## src/rtl/deser_tp_probe_pkg.sv

```systemverilog
// Shared encodings for the deser test-point probe.
// Mode values and reconfiguration blanking length.
package deser_tp_pkg;

  typedef enum logic [1:0] {
    TP_DIRECT  = 2'd0,
    TP_STRETCH = 2'd1,
    TP_TOGGLE  = 2'd2,
    TP_STICKY  = 2'd3
  } tp_mode_e;

  localparam int BLANK_CYCLES = 3;

endpackage

```

## src/rtl/deser_tp_probe_if.sv

```systemverilog
// Probe bus: selects, modes, clears, test points
// and the conditioned outputs with event counts.
interface deser_tp_probe_if
  import deser_tp_pkg::*;
#(
  parameter int NCH  = 4,
  parameter int NBIT = 13,
  parameter int NOUT = 2,
  parameter int CHW  = 2,
  parameter int BITW = 4,
  parameter int CNTW = 16
);

  logic [NOUT*(CHW+BITW)-1:0] sel;
  logic [NOUT*2-1:0]          mode;
  logic [NOUT-1:0]            clr;
  logic [NCH*NBIT-1:0]        tp;
  logic [NOUT-1:0]            tp_out;
  logic [NOUT*CNTW-1:0]       evt_cnt;

  modport master (
    output sel, mode, clr, tp,
    input  tp_out, evt_cnt
  );

  modport slave (
    input  sel, mode, clr, tp,
    output tp_out, evt_cnt
  );

endinterface

```

## src/rtl/deser_tp_probe_channel.sv

```systemverilog
// One probe output: bit/channel select pipeline,
// edge detect, conditioning, blanking, event counter.
module tp_probe_channel
  import deser_tp_pkg::*;
#(
  parameter int NCH     = 4,
  parameter int NBIT    = 13,
  parameter int CHW     = 2,
  parameter int BITW    = 4,
  parameter int STRETCH = 8,
  parameter int CNTW    = 16
) (
  input  logic                clk,
  input  logic                reset,
  input  logic [CHW+BITW-1:0] sel,
  input  logic [1:0]          mode,
  input  logic                clr,
  input  logic [NCH*NBIT-1:0] tp,
  output logic                tp_out,
  output logic [CNTW-1:0]     evt_cnt
);

  localparam int SW   = $clog2(STRETCH + 1);
  localparam int CFGW = CHW + BITW + 2;
  localparam logic [SW-1:0] SLOAD = SW'(STRETCH);
  localparam logic [1:0] BLOAD = 2'(BLANK_CYCLES - 1);

  logic [CHW-1:0]  chan;
  logic [BITW-1:0] bsel;
  logic [NCH-1:0]  s1, s1_d;
  logic [(1<<CHW)-1:0] s1x;
  logic            s2, s2_d, s2_prev;
  logic [CFGW-1:0] cfg, cfg_prev;
  logic [1:0]      blank, blank_d;
  logic            chg, blanking, rise;
  logic [SW-1:0]   scnt, scnt_d;
  logic            tog, tog_d;
  logic            stk, stk_d;
  logic            out_d;
  logic [CNTW-1:0] evt_d;

  assign chan = sel[BITW +: CHW];
  assign bsel = sel[BITW-1:0];

  // Zero-padded rows make out-of-range indices read 0.
  for (genvar c = 0; c < NCH; c++) begin : g_s1
    logic [(1<<BITW)-1:0] row;
    always_comb begin
      row = '0;
      row[NBIT-1:0] = tp[c*NBIT +: NBIT];
    end
    assign s1_d[c] = row[bsel];
  end

  always_comb begin
    s1x = '0;
    s1x[NCH-1:0] = s1;
  end

  assign s2_d     = s1x[chan];
  assign cfg      = {sel, mode};
  assign chg      = cfg != cfg_prev;
  assign blanking = chg | (blank != 2'd0);
  assign rise     = s2 & ~s2_prev & ~blanking;

  always_comb begin
    blank_d = blank;
    scnt_d  = '0;
    tog_d   = 1'b0;
    stk_d   = 1'b0;
    evt_d   = '0;
    out_d   = 1'b0;
    if (chg) begin
      blank_d = BLOAD;
    end else if (blank != 2'd0) begin
      blank_d = blank - 1'b1;
    end
    if (!blanking) begin
      if (rise) begin
        scnt_d = SLOAD;
      end else if (scnt != '0) begin
        scnt_d = scnt - 1'b1;
      end
      tog_d = tog ^ rise;
      stk_d = ~clr & (stk | rise);
      evt_d = evt_cnt;
      if (clr) begin
        evt_d = '0;
      end else if (rise && !(&evt_cnt)) begin
        evt_d = evt_cnt + 1'b1;
      end
      unique case (1'b1)
        (mode == TP_DIRECT):  out_d = s2;
        (mode == TP_STRETCH): out_d = scnt_d != '0;
        (mode == TP_TOGGLE):  out_d = tog_d;
        (mode == TP_STICKY):  out_d = stk_d;
      endcase
    end
  end

  // cfg history follows sel/mode through reset too,
  // so configuration held across release is not a change.
  always_ff @(posedge clk) begin
    cfg_prev <= cfg;
    if (!reset) begin
      s1      <= '0;
      s2      <= 1'b0;
      s2_prev <= 1'b0;
      blank   <= 2'd0;
      scnt    <= '0;
      tog     <= 1'b0;
      stk     <= 1'b0;
      tp_out  <= 1'b0;
      evt_cnt <= '0;
    end else begin
      s1      <= s1_d;
      s2      <= s2_d;
      s2_prev <= chg ? 1'b0 : s2;
      blank   <= blank_d;
      scnt    <= scnt_d;
      tog     <= tog_d;
      stk     <= stk_d;
      tp_out  <= out_d;
      evt_cnt <= evt_d;
    end
  end

endmodule

```

## src/rtl/deser_tp_probe.sv

```systemverilog
// Test-point probe mux: NOUT independent conditioned
// probes, each picking one bit of NCH channel buses.
module deser_tp_probe
  import deser_tp_pkg::*;
#(
  parameter int NCH     = 4,
  parameter int NBIT    = 13,
  parameter int NOUT    = 2,
  parameter int CHW     = 2,
  parameter int BITW    = 4,
  parameter int STRETCH = 8,
  parameter int CNTW    = 16
) (
  input logic         clk,
  input logic         reset,
  deser_tp_probe_if.slave bus
);

  localparam int SELW = CHW + BITW;

  logic [NOUT-1:0]      q;
  logic [NOUT*CNTW-1:0] cnt;

  for (genvar o = 0; o < NOUT; o++) begin : g_out
    tp_probe_channel #(
      .NCH(NCH), .NBIT(NBIT), .CHW(CHW),
      .BITW(BITW), .STRETCH(STRETCH), .CNTW(CNTW)
    ) u_chan (
      .clk(clk),
      .reset(reset),
      .sel(bus.sel[o*SELW +: SELW]),
      .mode(bus.mode[o*2 +: 2]),
      .clr(bus.clr[o]),
      .tp(bus.tp),
      .tp_out(q[o]),
      .evt_cnt(cnt[o*CNTW +: CNTW])
    );
  end

  assign bus.tp_out  = q;
  assign bus.evt_cnt = cnt;

endmodule

```

## src/flat_wrapper.sv

```systemverilog
// flat-port wrapper written by rule: the top's interface ports become plain ports
module deser_tp_probe_flat import deser_tp_pkg::*;
#(
  parameter int NCH     = 4,
  parameter int NBIT    = 13,
  parameter int NOUT    = 2,
  parameter int CHW     = 2,
  parameter int BITW    = 4,
  parameter int STRETCH = 8,
  parameter int CNTW    = 16
)
  (clk, reset, bus_sel, bus_mode, bus_clr, bus_tp, bus_tp_out, bus_evt_cnt);
  deser_tp_probe_if #(.NCH(NCH), .NBIT(NBIT), .NOUT(NOUT), .CHW(CHW), .BITW(BITW), .CNTW(CNTW)) bus_i ();
  input logic clk;
  input logic reset;
  input wire logic [$bits(bus_i.sel)-1:0] bus_sel;
  input wire logic [$bits(bus_i.mode)-1:0] bus_mode;
  input wire logic [$bits(bus_i.clr)-1:0] bus_clr;
  input wire logic [$bits(bus_i.tp)-1:0] bus_tp;
  output wire logic [$bits(bus_i.tp_out)-1:0] bus_tp_out;
  output wire logic [$bits(bus_i.evt_cnt)-1:0] bus_evt_cnt;
  assign bus_i.sel = bus_sel;
  assign bus_i.mode = bus_mode;
  assign bus_i.clr = bus_clr;
  assign bus_i.tp = bus_tp;
  assign bus_tp_out = bus_i.tp_out;
  assign bus_evt_cnt = bus_i.evt_cnt;
  deser_tp_probe #(.NCH(NCH), .NBIT(NBIT), .NOUT(NOUT), .CHW(CHW), .BITW(BITW), .STRETCH(STRETCH), .CNTW(CNTW)) u_core (.clk(clk), .reset(reset), .bus(bus_i));
endmodule
```

## config.mk

```make
export PLATFORM = ihp-sg13g2
export DESIGN_NAME = deser_tp_probe_flat
export DESIGN_NICKNAME = d
export VERILOG_FILES = /design/src/rtl/deser_tp_probe_pkg.sv /design/src/rtl/deser_tp_probe_if.sv /design/src/rtl/deser_tp_probe_channel.sv /design/src/rtl/deser_tp_probe.sv /design/src/flat_wrapper.sv
export SDC_FILE = /design/constraint.sdc
export NUM_CORES = 1
export LEC_CHECK = 0
export ABC_AREA = 0
export BUFFER_PORTS_ARGS = -buffer_cell sg13g2_buf_4
export CORE_UTILIZATION = 56
export CTS_CLUSTER_DIAMETER = 150
export DETAILED_ROUTE_END_ITERATION = 7
export GPL_TIMING_DRIVEN = 0
export HOLD_SLACK_MARGIN = 0.08
export PLACE_DENSITY = 0.8
export SLEW_MARGIN = 20
export SYNTH_ARGS = -nofsm -noshare
export SYNTH_HDL_FRONTEND = slang
export SYNTH_SLANG_ARGS = --single-unit
```

## constraint.sdc

```tcl
create_clock -name clk -period 1.6 [get_ports clk]
set_clock_uncertainty 0.2 [all_clocks]
set_input_delay 0 -clock clk [delete_from_list [all_inputs] [get_ports clk]]
set_output_delay 0 -clock clk [all_outputs]
set_load 0.03 [all_outputs]
```

# --- Yosys cells after proc, flatten, opt, wreduce, memory -nomap -nowiden ---
# Index checks and enable logic that the tools add are counted.
op_classes:
  addsub: 6
  n_mul: 0
  n_div: 0
  n_lt_le_gt_ge: 4
  eq_ne: 8
  shift: 0
  mux: 32
  bitwise_logic: 19
  reduce_logical: 22
ops:
  columns: ["cell", "count"]
  rows:
  - ["$add 16x1->16 const B", 2]
  - ["$bmux 1 s4", 8]
  - ["$reduce_and 16->1", 2]
  - ["$mux 4", 6]
  - ["$ne 8x8->1", 2]
  - ["$reduce_bool 4->1", 4]
  - ["$lt 4x5->1 const B", 2]
  - ["$mux 1", 10]
  - ["$eq 2x2->1 const B", 4]
  - ["$mux 2", 4]
  - ["$pmux 1 s4", 2]
  - ["$reduce_bool 2->1", 4]
  - ["$reduce_or 2->1", 4]
  - ["$sub 4x1->4 const B", 2]
  - ["$not 1->1", 7]
  - ["$and 1x1->1", 6]
  - ["$lt 2x3->1 const B", 2]
  - ["$reduce_or 3->1", 2]
  - ["$bmux 1 s2", 2]
  - ["$eq 2x1->1 const B", 2]
  - ["$logic_not 2->1", 2]
  - ["$or 1x1->1", 4]
  - ["$sub 2x1->2 const B", 2]
  - ["$logic_and 1x1->1", 2]
  - ["other kinds (2)", 4]
word_totals:
  ff_bits: 78
  latch_bits: 0
  ramBits: 0
  romBits: 0
  in_bits: 72
  out_inout_bits: 34
  wordCells: 113
  memories: 0

# --- Logic depth before layout (Yosys ltp) ---
# Gate-level depths: netlist (run 1).
depth:
  word_depth: 8
  ltp_mapped: 10

# --- Cells and area by module ---
# A second synthesis (run 1) with hierarchy kept.
unflattened:
  cells_unflattened: 445
  area_unflattened_um2: 8560.0
by_module_without_submodules:
  columns: ["mod", "instances", "cells_per_inst", "area_each_um2", "seq_area_each_um2"]
  rows:
  - ["tp_probe_channel at u_core.g_out[1].u_chan", 1, 226, 4327.2, 1910.6]
  - ["tp_probe_channel at u_core.g_out[0].u_chan", 1, 219, 4232.8, 1910.6]

# --- Worst setup path before layout (run 1) ---
# OpenSTA, ideal clock, no wires.
synth_timing:
  path_type: "reg2reg"
  startpoint: "reg u_core.g_out[1].u_chan.evt_cnt[2]"
  endpoint: "reg u_core.g_out[1].u_chan.evt_cnt[13]"
  setup_ns: 0.119
  arrival_time_ns: 1.243
  required_time_ns: 1.281
  path_slack_ns: 0.039
  stages_incl_launch_ff: 9
  period_less_slack_ns: 1.561
  path_cell_list: "dfrbpq_1 -> nand4_1 -> buf_1 -> nor3_1 -> nand4_1 -> buf_1 -> nor3_1 -> mux2_1 -> nor2_2"
synth_via:
  elab_chain_len: 3
  elab_cells_between_ends: 4
  cone_classes: "add/sub: 1; reduce/logical: 3"
synth_rtl:
  columns: ["element", "line", "rtl"]
  rows:
  - ["start: declaration", "deser_tp_probe_channel.sv:20", "output logic [CNTW-1:0] evt_cnt"]
  - ["start signal: assignment", "deser_tp_probe_channel.sv:124", "evt_cnt <= evt_d;"]
  - ["branches (longest 3 deep; another with $add 16x1->16)", null, null]
# Several ways; the timed one is not identified.
# A chain may end at the register's enable or synchronous reset.

# --- Worst setup path after layout (run 1) ---
layout_timing:
  startpoint: "reg u_core.g_out[1].u_chan.cfg_prev[4]"
  endpoint: "reg u_core.g_out[1].u_chan.evt_cnt[1]"
layout_via:
  elab_chain_len: 5
  elab_cells_between_ends: 6
  cone_classes: "eq/ne: 1; bitwise: 3; reduce/logical: 2"
layout_rtl:
  columns: ["element", "line", "rtl"]
  rows:
  - ["start: declaration", "deser_tp_probe_channel.sv:33", "logic [CFGW-1:0] cfg, cfg_prev;"]
  - ["start signal: assignment", "deser_tp_probe_channel.sv:104", "cfg_prev <= cfg;"]
  - ["$ne 8x8->1 *", "deser_tp_probe_channel.sv:62", "assign chg = cfg != cfg_prev;"]
  - ["$or 1x1->1 *", "deser_tp_probe_channel.sv:63", "assign blanking = chg | (blank != 2'd0);"]
  - ["$not 1->1", "deser_tp_probe_channel.sv:64", "assign rise = s2 & ~s2_prev & ~blanking;"]
  - ["$and 1x1->1", "deser_tp_probe_channel.sv:64", null]
  - ["$logic_and 1x1->1", "deser_tp_probe_channel.sv:89", "end else if (rise && !(&evt_cnt)) begin"]
# Mark *: on every way between the ends. The rest lies on a longest branch, timed or not.

==> results of run 1 <==
==> stage by stage <==
| step | hold WS, ns | TNS, ns | instances |
|---|---|---|---|
| after floorplan | -0.168 | 0 | 496 |
| after global placement | -0.105 | -0.00568 | 601 |
| after detailed placement | -0.105 | -8.95 | 616 |
| after CTS | -0.433 | 0 | 726 |
| after global routing | 0.0902 | -5.60 | 745 |
| final | 0.103 | -3.26 | 745 |
==> registers in the layout, indices dropped and copies added, names as in the netlist, 4 cells and up <==
signal                        cells
u_core.g_out.u_chan.evt_cnt      32
u_core.g_out.u_chan.cfg_prev     16
u_core.g_out.u_chan.s1            8
u_core.g_out.u_chan.scnt          8
u_core.g_out.u_chan.blank         4
==> path summary, 6_finish.rpt <==
| check | start | to | slack [ns] | cells past startpoint |
|---|---|---|---|---|
| worst min register to register | u_core.g_out[1].u_chan.stk | u_core.g_out[1].u_chan.stk | 0.10 | 2 |
| worst max-delay path | u_core.g_out[1].u_chan.cfg_prev[4] | u_core.g_out[1].u_chan.evt_cnt[1] | -0.23 | 9 |
| worst min-delay path | bus_mode[2] | u_core.g_out[1].u_chan.blank[0] | 0.10 | 7 |
| worst max register to register | u_core.g_out[1].u_chan.cfg_prev[4] | u_core.g_out[1].u_chan.evt_cnt[1] | -0.23 | 9 |
==> kinds of logic after synthesis <==
family	share of synthesized area
AOI/OAI and AO/OA	0.0330
xor gates and xnor gates	0.0792
buffers and inverters	0.0784
DFF	0.464
muxes	0.149
other	0.000880
and+or+nand+nor	0.196
==> area by class of cell <==
cell class,count,share of cell area
buffer,31,0.0429
clock buffer,17,0.0301
clock inverter,2,0.000835
inverter,29,0.0121
multi-input combinational,280,0.311
sequential,78,0.293
tie,78,0.0434
timing repair buffer,230,0.266
==> power breakdown <==
group          total, uW  switching (uW)  internal (uW)
Clock               1300             543            757
Combinational        592             230            362
Sequential          2680            15.9           2670
Total               4580             789           3790
==> cell usage in the layout, fill, tap and decap left out, types with 5 or more instances in the layout <==
| cell | netlist | layout |
|---|---|---|
| dlygate4sd3_1 | 0 | 77 |
| nand2_1 | 11 | 11 |
| o21ai_1 | 11 | 11 |
| mux2_1 | 9 | 9 |
| nand3_1 | 21 | 21 |
| xnor2_1 | 29 | 29 |
| nor4_2 | 5 | 15 |
| buf_16 | 3 | 11 |
| xor2_1 | 16 | 16 |
| mux4_1 | 28 | 28 |
| buf_2 | 4 | 14 |
| buf_4 | 6 | 111 |
| a21oi_1 | 16 | 12 |
| tiehi | 1 | 78 |
| dfrbpq_1 | 78 | 77 |
| and2_1 | 6 | 5 |
| nor3_2 | 1 | 12 |
| and3_1 | 6 | 6 |
| buf_1 | 12 | 36 |
| inv_1 | 29 | 31 |
| nor2_1 | 41 | 20 |
| buf_8 | 6 | 27 |
| nor3_1 | 27 | 16 |
| nand4_1 | 7 | 7 |
| nand2b_1 | 9 | 9 |
| nor2_2 | 11 | 32 |
==> worst max-delay path, delay by kind of cell, from the launching register on <==
family	cells	cell delay [ns]
AND/OR/NAND/NOR	4	0.61
buffers and inverters	3	0.40
XOR/XNOR	2	0.30
flip-flops	1	0.19
==> layer usage <==
layer | wire (um) | vias to the layer above | global-route usage
Metal3 | 9720 | 409 | 0.169
Metal5 | 69 | - | 0
Metal2 | 13400 | 2323 | 0.341
Metal1 | - | 2133 | -
Metal4 | 3300 | 16 | 0.0108
==> timing repair <==
item,CTS,global route
endpoints found under the hold margin,78,2
setup buffers,12,24
hold buffers,79,2
resized for setup,15,81
endpoints found under the setup margin,23,50
pin swaps,7,51
gates cloned,0,0
==> qor.yml, run 1 <==
grt_overflow: 0
max-vdd-ir-drop_uv: 6870
power.total_uw: 4580
die-height_um: 156
die_area_sq_um: 24400
drt-initial-drc-count: 559
ys.flop_type: "dfrbpq_1"
rsz0062_at_grt: "yes"
synth.top_cell.area_share: 0.464
relSlewSlack: 0.866
cp.arrival_ns: 1.85
p_per_area_nw_per_um2: 351
fmax_ghz: 0.546
cts.clk_slew.worst_paths_ns: 0.03
ios: 106
violations: "max-fanout violations, negative setup slack"
cts.path.max_buffers: 2
yosysWarnings: 1
max_cap_violations: 0
numClockSinks: 78
slowest_stage: "nor4_2"
maxSlewViolCount: 0
drv_fanout: 1
cts_buffers: 17
fp.dieW_um: 156
fin_nets: 817
diodes: 0
wl_mm: 26.5
syn_inst: 419
tightest_slew_ns: 0.336
synthTopCellsByCount: "dfrbpq_1, nor2_1, inv_1, xnor2_1, mux4_1"
start_kind: "flop"
cts_tree: "done"
cp-end-kind: "flop"
dp_slack_ns: -0.394
htreeDepth: 4
cp.required_ns: 1.62
first_pass_iters: 5
drive_above_1_share: 0.307
fillers: 286
cp_common_cell: "buf_2"
io_buffers: 105
grt_max_degree: 17
routabilityCongestion: 0.599
crit_fanout: 8
setup_ws_ns: -0.231
drc: 0
fin_util: 0.920
clk_latency_ns: 0.33
hold_viol: 0
antenna_found_initial: 0
period_minus_slack_ns: 1.83
critPathKind: "reg2reg"
period_share: 1.14
syn_area_sq_um: 8240
cellLeakagePower_uw: 0.229
grt_pass1_vias: 4481
grt_pass1_wl_mm: 33.6
synth.largest_area_cell: "dfrbpq_1"
placed_cell_area_sq_um: 10400
final_area_sq_um: 13000
fp.coreArea_sq_um: 14200
root_buffer: "buf_4"
vias: 4881
start_util: 0.582
status: "finished with violations"
ys_seq_area_frac: 0.464
path_cells: "xor2_1 > nor4_2 > buf_2 > nand3_1 > buf_4 > buf_2 > nor3_1 > xnor2_1 > nor2_2"
ff_latch_area_sq_um: 3820
vias_per_cell: 6.55
synth_seq_cells: 78
gr-usage-all-layers: 0.125
wire_per_inst_um: 35.5
yosysUniqueCellTypes: 34
synth_most_common_cell: "dfrbpq_1"
rows: 31
multi_input_area_sq_um: 4060
yosys-top-cells-area: "dfrbpq_1, mux4_1, xnor2_1"
hpwlAfterDp_mm: 12.7
syn_area_per_cell_sq_um: 19.7
hold_path.class: "in2reg"
num_tap_cells: 0
setup_violations: 30
cp_slowest_stage_delay_ns: 0.25
syn2layout_area_growth_pct: 58.2
ant_nets: 0
(Power assumes the default switching activity.)
==> run 2, diff against run 1 <==
--- a/config.mk
+++ b/config.mk
@@ -7,12 +7,14 @@
 export LEC_CHECK = 0
 export ABC_AREA = 0
 export BUFFER_PORTS_ARGS = -buffer_cell sg13g2_buf_4
-export CORE_UTILIZATION = 56
+export CELL_PAD_IN_SITES_DETAIL_PLACEMENT = 1
+export CELL_PAD_IN_SITES_GLOBAL_PLACEMENT = 1
+export CORE_UTILIZATION = 45
 export CTS_CLUSTER_DIAMETER = 150
 export DETAILED_ROUTE_END_ITERATION = 7
 export GPL_TIMING_DRIVEN = 0
 export HOLD_SLACK_MARGIN = 0.08
-export PLACE_DENSITY = 0.8
+export PLACE_DENSITY = 0.79
 export SLEW_MARGIN = 20
 export SYNTH_ARGS = -nofsm -noshare
 export SYNTH_HDL_FRONTEND = slang
==> run 2 against run 1 <==
Compared with the run above:
- the run still ends with max-fanout violations, negative setup slack unresolved
- via count down 4.6%
- utilization is 19 points lower
- routed wire length increased by 3.6%
- combinational power grew 3.4%
- die area grew 19%
- worst hold slack worse by 0.012 ns
- final cell count grew 2.4%
- clock power about the same
- non-clock buffer count up 18
- fmax up 6.6%
- critical path depth grew 4
==> qor.yml, run 2 (same netlist as run 1, synthesis figures left out) <==
start_util: 0.462  # was 0.582
syn2layout_area_growth_pct: 58.4  # was 58.2%
max-vdd-ir-drop_uv: 4070  # was 6870 uV
critPathKind: "in2reg"  # was reg2reg
cts_buffers: 17  # unchanged
fillers: 1012  # was 286
period_share: 1.07  # was 1.14
r2r_start: "u_core.g_out[1].u_chan.cfg_prev[4]"  # unchanged
fin_nets: 835  # was 817
p_per_area_nw_per_um2: 353  # was 351 nW/um^2
die_area_sq_um: 29000  # was 24400 sq um
final_cell_mix: "buf_4, dlygate4sd3_1, tiehi"  # was buf_4, tiehi, dlygate4sd3_1, dfrbpq_1, buf_1
cts_tree: "done"  # unchanged
multi_input_area_sq_um: 3960  # was 4060 sq um
wl_metal3_mm: 9.77  # was 9.72 mm
wl_metal2_mm: 15.4  # was 13.4 mm
first_pass_iters: 5  # unchanged
relSlewSlack: 0.872  # was 0.866
diodes: 0  # unchanged
numClockSinks: 78  # unchanged
wl_mm: 27.4  # was 26.5 mm
hold_viol: 0  # unchanged
rows: 35  # was 31
layout.cells.most_common: "buf_4"  # unchanged
drive_above_1_share: 0.273  # was 0.307
vias: 4656  # was 4881
max_cap_violations: 0  # unchanged
drv_fanout: 1  # unchanged
ff_latch_area_sq_um: 3820  # unchanged
drt-initial-drc-count: 365  # was 559
cellLeakagePower_uw: 0.336  # was 0.229 uW
hold_start: "u_core.g_out[1].u_chan.s2"  # was bus_mode[2]
cts.clk_slew.worst_paths_ns: 0.04  # was 0.03 ns
cp.required_ns: 1.62  # about the same
tightest_slew_ns: 0.320  # was 0.336 ns
internal_power_uw: 3790  # about the same
fp.coreArea_sq_um: 17800  # was 14200 sq um
hold_path.class: "reg2reg"  # was in2reg
ios: 106  # unchanged
reg_top3: "u_core.g_out.u_chan.evt_cnt: 32 flops, u_core.g_out.u_chan.cfg_prev: 16 flops"  # unchanged
grt_pass1_wl_mm: 34.5  # was 33.6 mm
r2r-end: "u_core.g_out[1].u_chan.evt_cnt[11]"  # was u_core.g_out[1].u_chan.evt_cnt[1]
min_to: "u_core.g_out[1].u_chan.s2_prev"  # was u_core.g_out[1].u_chan.blank[0]
cp-end-kind: "flop"  # unchanged
routabilityCongestion: 0.619  # was 0.599
power.total_uw: 4610  # was 4580 uW
reg2reg_depth: 10  # was 9
antenna_found_initial: 0  # unchanged
drc: 0  # unchanged
gr-usage-all-layers: 0.108  # was 0.125
htreeDepth: 4  # unchanged
dpl.cell_count: 616  # unchanged
violations: "max-fanout violations, negative setup slack"  # unchanged
switchingPower_uw: 811  # was 789 uW
holdPathStages: 1  # was 7
wire_per_inst_um: 35.9  # was 35.5 um
cts.path.max_buffers: 2  # unchanged
ant_nets: 0  # unchanged
switching_share: 0.176  # was 0.172
startpoint: "bus_sel[8]"  # was u_core.g_out[1].u_chan.cfg_prev[4]
clk_latency_ns: 0.34  # was 0.33 ns
root_buffer: "buf_4"  # unchanged
r2r_setup_slack_ns: -0.12  # was -0.23 ns
setup_ws_ns: -0.118  # was -0.231 ns
largest_reg_flops: 32  # unchanged
vias_per_cell: 6.10  # was 6.55
fmax_ghz: 0.582  # was 0.546 GHz
grt_max_degree: 17  # unchanged
setup_violations: 26  # was 30
fp.dieW_um: 170  # was 156 um
wl_metal4_mm: 2.25  # was 3.30 mm
layoutNonFillerInstCount: 763  # was 745
maxSlewViolCount: 0  # unchanged
io_buffers: 105  # unchanged
grt_overflow: 0  # unchanged
die-height_um: 170  # was 156 um
start_kind: "input pin"  # was flop
period_minus_slack_ns: 1.72  # was 1.83 ns
cp.arrival_ns: 1.73  # was 1.85 ns
pwr-share-seq: 0.582  # was 0.586
crit_fanout: 7  # was 8
rsz0062_at_grt: "yes"  # unchanged
status: "finished with violations"  # unchanged
largest-register: "u_core.g_out.u_chan.evt_cnt"  # unchanged
num_tap_cells: 0  # unchanged
pwr-share-comb: 0.133  # was 0.130
grt_pass1_vias: 4617  # was 4481
p_clk_frac: 0.285  # was 0.284
hpwlAfterDp_mm: 13.6  # was 12.7 mm
## run 2: cell count changes in the layout (fill, tap and decap cells not counted), sizes merged
cell         change
buf              +3
dlygate4sd2      -1
dlygate4sd3     +16
## run 2: metal layers
metal   share of wire  global-route usage
Metal2           0.56               0.298
Metal5        0.00047                   0
Metal4          0.082             0.00975
Metal3           0.36               0.141
## run 2: how the worst max path moves through the flow
stage                                    endpoint  cells after the start
5_1_grt        u_core.g_out[1].u_chan.evt_cnt[11]                     10
4_1_cts         u_core.g_out[0].u_chan.evt_cnt[5]                     10
6_report       u_core.g_out[1].u_chan.evt_cnt[11]                     13
3_5_place_dp    u_core.g_out[1].u_chan.evt_cnt[2]                     13
2_1_floorplan  u_core.g_out[1].u_chan.evt_cnt[13]                      8
3_3_place_gp   u_core.g_out[1].u_chan.evt_cnt[13]                      8
## run 2: worst max-delay path: stages
cell and delay (ns):
dlygate4sd3_1 0.36, buf_4 0.09, buf_16 0.08, xor2_1 0.14, nor4_2 0.15, buf_1 0.12
buf_1 0.09, nand4_1 0.14, buf_2 0.15, buf_1 0.09, nor4_2 0.12, xnor2_1 0.13
nor2_2 0.05
## run 2: power by group through the flow
stage	Clock [uW]	Sequential, uW	Combinational, uW
2_1_floorplan	0	2700	222
4_1_cts	1310	2680	531
3_5_place_dp	0	2700	377
6_report	1310	2680	612
5_1_grt	1410	2680	640
3_3_place_gp	0	2700	364
## run 2: stage by stage
step | setup slack, ns | TNS, ns | hold WS, ns | util | cell area (sq um)
after global routing | -0.238 | -3.52 | 0.0922 | 0.731 | 13100
after detailed placement | -0.491 | -10.65 | -0.103 | 0.585 | 10400
after global placement | -0.0290 | -0.0290 | -0.104 | 0.579 | 10300
after floorplan | 0.0386 | 0 | -0.168 | - | 8800
after CTS | 0.00493 | 0 | -0.461 | 0.702 | 12500
final | -0.118 | -0.955 | 0.0915 | 0.731 | 13100
## run 2: layout make-up
type	count	area share
flip-flops and latches	78	0.293
clock buffers	17	0.0300
repair buffers	248	0.276
clock inverters	2	0.000834
plain buffers	31	0.0411
tie cells	78	0.0434
multi-input cells	280	0.303
inverters	29	0.0121
## run 2: repair_timing
item                                   4_1_cts  5_1_grt
endpoints found under the hold margin       78        2
setup buffers                                8       27
gates resized for setup                     17       53
pin swaps                                    6       31
hold buffers                                94        3
setup endpoints to repair                   23       42
cloned                                       0        0
==> run 3, diff against run 2 <==
--- a/config.mk
+++ b/config.mk
@@ -6,7 +6,7 @@
 export NUM_CORES = 1
 export LEC_CHECK = 0
 export ABC_AREA = 0
-export BUFFER_PORTS_ARGS = -buffer_cell sg13g2_buf_4
+export BUFFER_PORTS_ARGS = -buffer_cell sg13g2_buf_2
 export CELL_PAD_IN_SITES_DETAIL_PLACEMENT = 1
 export CELL_PAD_IN_SITES_GLOBAL_PLACEMENT = 1
 export CORE_UTILIZATION = 45
==> run 3 against run 2 <==
Compared with the run above:
- the run ends with negative hold slack, max-fanout violations, negative setup slack unresolved
- sequential share of layout area rose by 1.6 points
- fmax rose by 6.0%
- critical path type is now reg2reg
- flip-flop and latch count did not move
- die area did not move
==> qor.yml, run 3 (same netlist as run 1, synthesis figures left out) <==
wl_metal2_mm: 13.5  # was 15.4 mm
cp_slowest_stage_delay_ns: 0.23  # was 0.36 ns
tns_ns: -0.0579  # was -0.955 ns
grt_overflow: 0  # unchanged
wire_per_inst_um: 31.4  # was 35.9 um
ff_latch_area_sq_um: 3820  # about the same
first_pass_iters: 4  # was 5
vias_per_cell: 5.86  # was 6.10
wl_metal3_mm: 8.73  # was 9.77 mm
ios: 106  # unchanged
fillers: 1068  # was 1012
grt_max_degree: 17  # unchanged
wl_metal4_mm: 1.39  # was 2.25 mm
grt_pass1_wl_mm: 34.1  # was 34.5 mm
max_cap_violations: 0  # unchanged
start_kind: "flop"  # was input pin
period_minus_slack_ns: 1.62  # was 1.72 ns
hpwlAfterDp_mm: 13.2  # was 13.6 mm
ant_nets: 0  # unchanged
drive_above_1_share: 0.283  # was 0.273
rows: 35  # unchanged
max-vdd-ir-drop_uv: 5720  # was 4070 uV
hold_viol: 18  # was 0
numClockSinks: 78  # unchanged
gr-usage-all-layers: 0.106  # was 0.108
root_buffer: "buf_4"  # unchanged
hold_ws_ns: -0.232  # was 0.0915 ns
path_cells: "xor2_1 > nor4_2 > and2_2 > nand3b_1 > buf_4 > or2_1 > buf_8 > buf_16 > buf_16 > nor2_2"  # was dlygate4sd3_1 > buf_4 > buf_16 > xor2_1 > nor4_2 > buf_1 > buf_1 > nand4_1 > buf_2 > buf_1 > nor4_2 > xnor2_1 > nor2_2
fin_nets: 822  # was 835
io_buffers: 105  # unchanged
status: "finished with violations"  # unchanged
cts.clk_slew.worst_paths_ns: 0.04  # about the same
clk_latency_ns: 0.33  # was 0.34 ns
drt-initial-drc-count: 239  # was 365
hold_path.class: "in2reg"  # was reg2reg
tightest_slew_ns: 0.391  # was 0.320 ns
crit_fanout: 8  # was 7
drc: 0  # unchanged
violations: "negative hold slack, max-fanout violations, negative setup slack"  # was max-fanout violations, negative setup slack
largest-register: "u_core.g_out.u_chan.evt_cnt"  # unchanged
drv_fanout: 1  # unchanged
cellLeakagePower_uw: 0.359  # was 0.336 uW
cp.required_ns: 1.61  # was 1.62 ns
period_share: 1.01  # was 1.07
maxSlewViolCount: 0  # unchanged
cp-end-kind: "flop"  # unchanged
slowest_stage: "nor4_2"  # was dlygate4sd3_1
cts_buffers: 17  # unchanged
cts_tree: "done"  # unchanged
setup_violations: 5  # was 26
final_cell_mix: "buf_2, dlygate4sd3_1, tiehi"  # was buf_4, dlygate4sd3_1, tiehi
layout.cells.most_common: "buf_2"  # was buf_4
fp.coreArea_sq_um: 17800  # unchanged
reg_top3: "u_core.g_out.u_chan.evt_cnt: 32 flops, u_core.g_out.u_chan.cfg_prev: 16 flops"  # unchanged
syn2layout_area_growth_pct: 50.4  # was 58.4%
p_per_area_nw_per_um2: 364  # was 353 nW/um^2
cp_common_cell: "buf_16"  # was buf_1
multi_input_area_sq_um: 4010  # was 3960 sq um
relSlewSlack: 0.844  # was 0.872
fin_util: 0.695  # was 0.731
cp.arrival_ns: 1.63  # was 1.73 ns
htreeDepth: 4  # unchanged
routabilityCongestion: 0.623  # was 0.619
start_util: 0.462  # unchanged
die-height_um: 170  # unchanged
wl_mm: 23.6  # was 27.4 mm
cts.path.max_buffers: 2  # unchanged
diodes: 0  # unchanged
rsz0062_at_grt: "yes"  # unchanged
num_tap_cells: 0  # unchanged
antenna_found_initial: 0  # unchanged
fp.dieW_um: 170  # unchanged
grt_pass1_vias: 4594  # was 4617
fmax_ghz: 0.617  # was 0.582 GHz
largest_reg_flops: 32  # unchanged
setup_ws_ns: -0.0215  # was -0.118 ns
die_area_sq_um: 29000  # unchanged
critPathKind: "reg2reg"  # was in2reg
vias: 4393  # was 4656
## run 3: cell types whose count changed in the layout (fill, tap and decap cells not counted), sizes merged
cell         change
buf             -12
dlygate4sd3      -1
## run 3: power breakdown
group / total [uW] / switching (uW) / internal [uW]
combinational: 544 / 209 / 335
sequential: 2680 / 13.1 / 2670
clock: 1280 / 525 / 756
## run 3: timing repair
item,4_1_cts,5_1_grt
setup buffers,7,16
setup endpoints to repair,27,36
pin swaps,6,35
resized for setup,16,54
hold buffers,91,3
endpoints found under the hold margin,77,20
## run 3: worst max-delay path: cells and delay by family, from the launching register on
| family | cells | cell delay (ns) |
|---|---|---|
| AND/OR/NAND/NOR | 5 | 0.65 |
| buffers and inverters | 4 | 0.33 |
| XOR/XNOR | 1 | 0.12 |
| flip-flops | 1 | 0.19 |
## run 3: per-stage QoR
| stage | setup WS (ns) | hold WS, ns | power, uW | instance area, sq um | instances |
|---|---|---|---|---|---|
| detailed placement | -0.468 | -0.101 | 3040 | 9860 | 616 |
| global placement | -0.0163 | -0.103 | 3030 | 9750 | 601 |
| floorplan | 0.0386 | -0.168 | 2920 | 8800 | 496 |
| CTS | -0.000706 | -0.426 | 4480 | 11900 | 733 |
| global route | -0.121 | -0.253 | 4650 | 12400 | 750 |
| finish | -0.0215 | -0.232 | 4510 | 12400 | 750 |
## run 3: final timing paths
check / start / to / slack, ns / cells past startpoint
worst max-delay path: u_core.g_out[1].u_chan.cfg_prev[4] / u_core.g_out[1].u_chan.evt_cnt[2] / -0.02 / 10
worst max register to register: u_core.g_out[1].u_chan.cfg_prev[4] / u_core.g_out[1].u_chan.evt_cnt[2] / -0.02 / 10
worst min-delay path: bus_clr[1] / u_core.g_out[1].u_chan.evt_cnt[8] / -0.23 / 4
worst min register to register: u_core.g_out[1].u_chan.s2 / u_core.g_out[1].u_chan.s2_prev / 0.08 / 1
## run 3: metal layers
metal,up-vias,global-route usage,share of wire
Metal4,0,0.00676,0.059
Metal5,-,0,0
Metal1,2142,-,-
Metal3,155,0.140,0.37
Metal2,2096,0.296,0.57
## run 3: area by class of cell
type,instances,area share
Timing Repair Buffer,235,0.234
Clock buffer,17,0.0316
Tie cell,78,0.0457
Multi-Input combinational cell,280,0.323
Clock inverter,2,0.000878
Sequential cell,78,0.309
Inverter,29,0.0127
Buffer,31,0.0433
